`config.mk`:
```
export PLATFORM = asap7
export DESIGN_NAME = hqm_rcfwl_gclk_rlink_sync_dist_flat
export DESIGN_NICKNAME = d
export VERILOG_FILES = /design/src/rtl/hqm_rcfwl_gclk_rlink_pkg.sv /design/src/rtl/hqm_rcfwl_gclk_rlink_sync_dist_if.sv /design/src/rtl/hqm_rcfwl_gclk_sync_permon.sv /design/src/rtl/hqm_rcfwl_gclk_rlink_sync_dist.sv /design/src/flat_wrapper.sv
export SDC_FILE = /design/constraint.sdc
export NUM_CORES = 1
export LEC_CHECK = 0
export BUFFER_PORTS_ARGS = -buffer_cell BUFx2_ASAP7_75t_R
export CAP_MARGIN = 20
export CORE_MARGIN = 1
export CORE_UTILIZATION = 40
export CORNER = BC
export DETAILED_ROUTE_END_ITERATION = 10
export GPL_ROUTABILITY_DRIVEN = 0
export PLACE_DENSITY = 0.64
export RECOVER_POWER = 25
export SLEW_MARGIN = 20
export SYNTH_ARGS = -nofsm -noshare
export SYNTH_HDL_FRONTEND = slang
export SYNTH_SLANG_ARGS = --single-unit
```
`constraint.sdc`:
```
# times in ps, capacitances in fF
create_clock -name clk -period 260 [get_ports clk]
set_clock_uncertainty 10 [all_clocks]
set_input_delay 13 -clock clk [delete_from_list [all_inputs] [get_ports clk]]
set_output_delay 13 -clock clk [all_outputs]
set_load 2 [all_outputs]
```
`src/rtl/hqm_rcfwl_gclk_rlink_pkg.sv`:
```
// Shared constants, lane-config type and delay-width helper for the
// multi-lane rlink sync distribution slice.
package hqm_rcfwl_gclk_rlink_pkg;

  localparam int DEF_N_CH     = 4;
  localparam int DEF_MAX_DLY  = 7;
  localparam int DEF_PER_W    = 10;
  localparam int DEF_LOCK_CNT = 4;

  localparam int LANE_DLY_W = 8;
  localparam int MATCH_W    = 4;

  function automatic int dly_w(input int max_dly);
    return (max_dly < 1) ? 1 : $clog2(max_dly + 1);
  endfunction

  typedef struct packed {
    logic                  en;
    logic [LANE_DLY_W-1:0] dly;
  } lane_cfg_t;

endpackage

```
`src/rtl/hqm_rcfwl_gclk_rlink_sync_dist_if.sv`:
```
// Sync source / lane config / status bundle between the PLL sync source
// (master) and the distribution block (slave).
interface hqm_rcfwl_gclk_rlink_sync_dist_if
  import hqm_rcfwl_gclk_rlink_pkg::*;
#(
  parameter int N_CH  = DEF_N_CH,
  parameter int DLY_W = dly_w(DEF_MAX_DLY),
  parameter int PER_W = DEF_PER_W
);
  logic                  pll_sync_in;
  logic [N_CH-1:0]       cfg_en;
  logic [N_CH*DLY_W-1:0] cfg_dly;
  logic [PER_W-1:0]      cfg_period;
  logic                  err_clr;
  logic [N_CH-1:0]       pll_sync_out;
  logic                  sync_pulse;
  logic [PER_W-1:0]      period_meas;
  logic                  locked;
  logic                  err_sticky;

  modport master (
    output pll_sync_in, cfg_en, cfg_dly, cfg_period, err_clr,
    input  pll_sync_out, sync_pulse, period_meas, locked, err_sticky
  );

  modport slave (
    input  pll_sync_in, cfg_en, cfg_dly, cfg_period, err_clr,
    output pll_sync_out, sync_pulse, period_meas, locked, err_sticky
  );
endinterface

```
`src/rtl/hqm_rcfwl_gclk_sync_permon.sv`:
```
// Sync period monitor: cycle counter, arming, consecutive-match lock,
// lost-sync timeout and sticky error latch.
module hqm_rcfwl_gclk_sync_permon
  import hqm_rcfwl_gclk_rlink_pkg::*;
#(
  parameter int PER_W    = DEF_PER_W,
  parameter int LOCK_CNT = DEF_LOCK_CNT
) (
  input  logic             clk,
  input  logic             rst,
  input  logic             rise,
  input  logic [PER_W-1:0] cfg_period,
  input  logic             err_clr,
  output logic [PER_W-1:0] period_meas,
  output logic             locked,
  output logic             err_sticky
);
  localparam logic [MATCH_W-1:0] LOCK_V = MATCH_W'(LOCK_CNT);

  logic [PER_W-1:0]   cyc_cnt;
  logic [MATCH_W-1:0] match_cnt;
  logic [MATCH_W-1:0] match_inc;
  logic               armed;
  logic               err_set_q;
  logic               mon_off;
  logic               cmp;
  logic               timeout;
  logic               miss;

  always_comb begin
    mon_off   = (cfg_period == '0);
    cmp       = rise & armed;
    timeout   = locked & ~rise &
                ({1'b0, cyc_cnt} == ({1'b0, cfg_period} + {{PER_W{1'b0}}, 1'b1}));
    miss      = ~mon_off & ((cmp & (cyc_cnt != cfg_period)) | timeout);
    match_inc = (match_cnt == LOCK_V) ? match_cnt : match_cnt + MATCH_W'(1);
  end

  // Error flag is staged one cycle so it lands after the lock drop.
  always_ff @(posedge clk) begin
    if (rst) begin
      cyc_cnt     <= '0;
      match_cnt   <= '0;
      armed       <= 1'b0;
      err_set_q   <= 1'b0;
      period_meas <= '0;
      locked      <= 1'b0;
      err_sticky  <= 1'b0;
    end else begin
      if (rise)          cyc_cnt <= PER_W'(1);
      else if (~&cyc_cnt) cyc_cnt <= cyc_cnt + PER_W'(1);

      if (rise) armed <= 1'b1;
      if (cmp)  period_meas <= cyc_cnt;

      if (mon_off | miss) begin
        match_cnt <= '0;
        locked    <= 1'b0;
      end else if (cmp) begin
        match_cnt <= match_inc;
        locked    <= (match_inc == LOCK_V);
      end

      err_set_q <= miss & locked;
      if (err_set_q)    err_sticky <= 1'b1;
      else if (err_clr) err_sticky <= 1'b0;
    end
  end

endmodule

```
`src/rtl/hqm_rcfwl_gclk_rlink_sync_dist.sv`:
```
// Registers the PLL sync level, fans it out through a shared delay line to
// per-lane deskew muxes, and feeds rising edges to the period monitor.
module hqm_rcfwl_gclk_rlink_sync_dist
  import hqm_rcfwl_gclk_rlink_pkg::*;
#(
  parameter int N_CH     = DEF_N_CH,
  parameter int MAX_DLY  = DEF_MAX_DLY,
  parameter int PER_W    = DEF_PER_W,
  parameter int LOCK_CNT = DEF_LOCK_CNT
) (
  input logic                             clk,
  input logic                             rst,
  hqm_rcfwl_gclk_rlink_sync_dist_if.slave sif
);
  localparam int DLY_W = dly_w(MAX_DLY);

  logic             in_q;
  logic [MAX_DLY:1] tap_q;
  logic [MAX_DLY:0] tap;
  logic             rise;
  lane_cfg_t        lane_cfg [N_CH];
  logic [N_CH-1:0]  lane_nxt;
  logic [DLY_W-1:0] sel;

  assign tap  = {tap_q, in_q};
  assign rise = in_q & ~tap[1];

  // Out-of-range lane delays clamp to the deepest tap.
  always_comb begin
    lane_cfg = '{default: '0};
    lane_nxt = '0;
    sel      = '0;
    for (int unsigned i = 0; i < N_CH; i++) begin
      lane_cfg[i].en  = sif.cfg_en[i];
      lane_cfg[i].dly = LANE_DLY_W'(sif.cfg_dly[i*DLY_W +: DLY_W]);
      sel = (lane_cfg[i].dly > LANE_DLY_W'(MAX_DLY)) ? DLY_W'(MAX_DLY)
                                                      : DLY_W'(lane_cfg[i].dly);
      lane_nxt[i] = lane_cfg[i].en & tap[sel];
    end
  end

  always_ff @(posedge clk) begin
    if (rst) begin
      in_q             <= 1'b0;
      tap_q            <= '0;
      sif.pll_sync_out <= '0;
      sif.sync_pulse   <= 1'b0;
    end else begin
      in_q             <= sif.pll_sync_in;
      tap_q            <= tap[MAX_DLY-1:0];
      sif.pll_sync_out <= lane_nxt;
      sif.sync_pulse   <= rise;
    end
  end

  hqm_rcfwl_gclk_sync_permon #(
    .PER_W    (PER_W),
    .LOCK_CNT (LOCK_CNT)
  ) u_permon (
    .clk         (clk),
    .rst         (rst),
    .rise        (rise),
    .cfg_period  (sif.cfg_period),
    .err_clr     (sif.err_clr),
    .period_meas (sif.period_meas),
    .locked      (sif.locked),
    .err_sticky  (sif.err_sticky)
  );

endmodule

```
`src/flat_wrapper.sv`:
```
// flat-port wrapper written by rule: the top's interface ports become plain ports
module hqm_rcfwl_gclk_rlink_sync_dist_flat import hqm_rcfwl_gclk_rlink_pkg::*;
#(
  parameter int N_CH     = DEF_N_CH,
  parameter int MAX_DLY  = DEF_MAX_DLY,
  parameter int PER_W    = DEF_PER_W,
  parameter int LOCK_CNT = DEF_LOCK_CNT
)
  (clk, rst, sif_pll_sync_in, sif_cfg_en, sif_cfg_dly, sif_cfg_period, sif_err_clr, sif_pll_sync_out, sif_sync_pulse, sif_period_meas, sif_locked, sif_err_sticky);
  hqm_rcfwl_gclk_rlink_sync_dist_if #(.N_CH(N_CH), .DLY_W((3)), .PER_W(PER_W)) sif_i ();
  input logic clk;
  input logic rst;
  input wire logic [$bits(sif_i.pll_sync_in)-1:0] sif_pll_sync_in;
  input wire logic [$bits(sif_i.cfg_en)-1:0] sif_cfg_en;
  input wire logic [$bits(sif_i.cfg_dly)-1:0] sif_cfg_dly;
  input wire logic [$bits(sif_i.cfg_period)-1:0] sif_cfg_period;
  input wire logic [$bits(sif_i.err_clr)-1:0] sif_err_clr;
  output wire logic [$bits(sif_i.pll_sync_out)-1:0] sif_pll_sync_out;
  output wire logic [$bits(sif_i.sync_pulse)-1:0] sif_sync_pulse;
  output wire logic [$bits(sif_i.period_meas)-1:0] sif_period_meas;
  output wire logic [$bits(sif_i.locked)-1:0] sif_locked;
  output wire logic [$bits(sif_i.err_sticky)-1:0] sif_err_sticky;
  assign sif_i.pll_sync_in = sif_pll_sync_in;
  assign sif_i.cfg_en = sif_cfg_en;
  assign sif_i.cfg_dly = sif_cfg_dly;
  assign sif_i.cfg_period = sif_cfg_period;
  assign sif_i.err_clr = sif_err_clr;
  assign sif_pll_sync_out = sif_i.pll_sync_out;
  assign sif_sync_pulse = sif_i.sync_pulse;
  assign sif_period_meas = sif_i.period_meas;
  assign sif_locked = sif_i.locked;
  assign sif_err_sticky = sif_i.err_sticky;
  hqm_rcfwl_gclk_rlink_sync_dist #(.N_CH(N_CH), .MAX_DLY(MAX_DLY), .PER_W(PER_W), .LOCK_CNT(LOCK_CNT)) u_core (.clk(clk), .rst(rst), .sif(sif_i));
endmodule
```
==> run_results.csv <==
group,metric,value,unit
status,status,"finished, final reports clean",
clock_tree,clkTransAtPathRegs,28,ps
critical_path,r2r-start,"u_core.u_permon.cyc_cnt[4]$_SDFFE_PP0N_",
detailed_routing,totalWireLength,659,um
detailed_routing,m4_length,44,um
pwr,peakVddDrop,3.32,mV
floorplan,num_rows,34,
global_route,grt-ovfl-total,0,
clock_tree,root_buffer,"BUFx2",
clock_tree,cts_inserted_buffers,5,
timing,tns,0,ps
finish,layout.nets,382,
detailed_routing,vias,2644,
critical_path,path_max_fanout,6,
timing,max-slew-margin-rel,0.838,
finish,n_fill_cell,487,
floorplan,die_h,11.4,um
floorplan,core,85.8,sq um
detailed_routing,drt-wirelength-per-cell,1.57,um
clock_tree,cts.sinks,41,
critical_path,cp.arrival,251,ps
synth,synth.top_cell.area_share,0.338,
global_route,grt_pass1_vias,2522,
timing,worst_pin_slew,51.9,ps
pwr,swShare,0.264,
detailed_routing,drt_drc_violations_left,0,
synth,yosys.cell_types.count,29,
synth,synthFlopType,"DFFHQNx1",
timing,setup_viol,0,
detailed_routing,wl_m3,319,um
pwr,power_density,11300,nW/um^2
clock_tree,cts_setup_buffers,0,
clock_tree,ctsLongestPathBuffers,2,
synth,ys_seq_area_frac,0.338,
detailed_routing,drt_iter0_markers,45,
detailed_routing,via_per_inst,6.30,
pwr,internal_power,0.347,mW
critical_path,cp-startpoint,"u_core.u_permon.cyc_cnt[4]$_SDFFE_PP0N_",
synth,yosysWarnings,1,
timing,final_hold_viol_count,0,
timing,finalMaxSlewViolations,0,
detailed_routing,first_pass_iters,2,
timing,min_period,222,ps
synth,synth_area_per_cell,0.122,sq um
placed_design,port-buffer-count,46,
placed_design,hpwl,502,um
synth,syn_inst,290,
global_route,grt_max_degree,19,
critical_path,critPathCaptureType,"register",
pwr,p_sw,0.125,mW
synth,syn-num-nets,320,
placed_design,placedCellCount,388,
clock_tree,htree_levels,2,
pwr,power.share.combinational,0.193,
finish,seq_area,12.0,sq um
critical_path,critPathLaunchType,"register",
floorplan,io_pins,47,
pwr,power_leakage,27.4,nW
clock_tree,cts_tree,"done",
min_path,min_path_type,"primary input to register",
global_route,grt.total_usage,0.0627,
synth,yosysMostFrequentCell,"DFFHQNx1",
job,maxCapViolCount,0,
floorplan,die_area,130,sq um
clock_tree,worstSkewPairLatency,40,ps
timing,fmaxAchievable,4.51,GHz
detailed_routing,m2_length,266,um
timing,rsz0062_at_grt,"false",
finish,n_antenna_cell,0,
floorplan,initial_core_util,0.413,
pwr,seq_power_share,0.528,
critical_path,path_class,"register to register",
finish,multi_input_comb_area,20.1,sq um
synth,synthTopCellsByCount,"41 x DFFHQNx1, 39 x INVx1, 37 x NAND2x1",
floorplan,dieWidth,11.4,um
critical_path,worstPathRequired,289,ps
min_path,min-delay-start,"sif_cfg_dly[8]",
finish,finalNonFillerCells,420,
finish,area_delta_synth_final,18.5,%
finish,drive_above_1_share,0.463,
synth,synth.cell_area,35.4,sq um
synth,yosys-top-cells-area,"DFFHQNx1 34%, OA211x2 10%, NAND2x1 9.1%, XOR2x2 5.0%, INVx1 4.8%",
synth,synthArstFlopShare,0,
global_route,grt_pass1_wl,1090,um
synth,synth_seq_cells,41,
detailed_routing,antenna_left,0,
synth,synth_top_cell_by_area,"DFFHQNx1",
timing,fin_crit_sh,0.853,
pwr,clkPwrFrac,0.280,
## layer usage
layer / vias up / track usage / share of wire
M3: 113 / 0.127 / 0.48
M4: 34 / 0.0195 / 0.067
M7: - / 0 / 0
M5: 0 / 0.0224 / 0.046
M2: 1393 / 0.135 / 0.40
M1: 1104 / - / -
M6: 0 / 0 / 0
## registers in the layout, summed over array words and instances, names as in the netlist
register,cells
u_core.u_permon.match_cnt,4
u_core.u_permon.locked,1
u_core.in_q,1
u_core.sif.sync_pulse,1
u_core.u_permon.cyc_cnt,10
u_core.u_permon.err_set_q,1
u_core.u_permon.armed,1
u_core.sif.pll_sync_out,4
u_core.u_permon.period_meas,10
u_core.u_permon.err_sticky,1
u_core.tap_q,7
## power by group through the flow
stage / logic [mW] / clock network, mW / registers (mW)
final: 0.0909 / 0.132 / 0.249
after global routing: 0.0953 / 0.142 / 0.250
after CTS: 0.0901 / 0.134 / 0.249
after detailed placement: 0.0835 / 0 / 0.259
after global placement: 0.0832 / 0 / 0.259
after floorplan: 0.0677 / 0 / 0.256
## cell families after synthesis
kind of cell	count (synthesis)	share of synthesized area
buf+inv	59	0.0935
xor+xnor	19	0.0861
simple gates	114	0.296
compound gates	57	0.186
flops	41	0.338
## critical path, cell delays in order, from the launching register on
cell,delay [ps]
DFFHQNx1,55
XOR2x2,30
AO22x1,20
OR5x1,32
OR5x2,48
OA211x2,27
## worst paths after layout
kind                                                         endpoint  slack, ps  cells after the start
worst max register to register    u_core.u_permon.locked$_SDFFE_PP0P_         38                      5
worst max-delay path              u_core.u_permon.locked$_SDFFE_PP0P_         38                      5
worst min register to register             u_core.tap_q[6]$_SDFF_PP0_         24                      1
worst min-delay path            u_core.sif.pll_sync_out[2]$_SDFF_PP0_          1                      4
## cells in the final DEF, fill, tap and decap left out, drive strengths merged
master,netlist,routed
AND2,10,10
AND3,10,10
AND4,12,12
AND5,1,1
AO21,5,5
AO22,1,1
AO31,1,1
AOI21,3,3
BUF,20,81
DFFHQN,41,41
INV,39,40
NAND2,37,37
NOR2,14,14
OA21,12,12
OA211,31,31
OA31,1,1
OAI21,2,2
OAI22,1,1
OR2,3,3
OR3,17,17
OR4,5,5
OR5,5,5
XNOR2,8,8
XOR2,11,11
## area by class of cell
| class | instances | share of cell area |
|---|---|---|
| tap | 68 | 0.0473 |
| timing repair buffer | 75 | 0.131 |
| multi-input combinational | 190 | 0.480 |
| inverter | 39 | 0.0407 |
| clock buffer | 6 | 0.0143 |
| sequential | 41 | 0.285 |
| clock inverter | 1 | 0.00174 |
## through the flow
step / area [sq um] / utilization / worst slack [ps] / hold slack [ps] / power [mW]
floorplan: 35.4 / - / 43.3 / 3.13 / 0.323
global placement: 39.5 / 0.460 / 37.9 / 15.4 / 0.342
detailed placement: 39.5 / 0.460 / 34.9 / 15.3 / 0.342
CTS: 41.7 / 0.486 / 38.6 / 0.534 / 0.474
global route: 41.9 / 0.489 / 34.2 / 0.262 / 0.487
finish: 41.9 / 0.489 / 38.2 / 1.47 / 0.472
## repair_timing
action                                 in CTS  in global routing
endpoints found under the hold margin      13                  4
gates resized for setup                     0                  0
hold buffers                               21                  4
(Power assumes the default switching activity.)
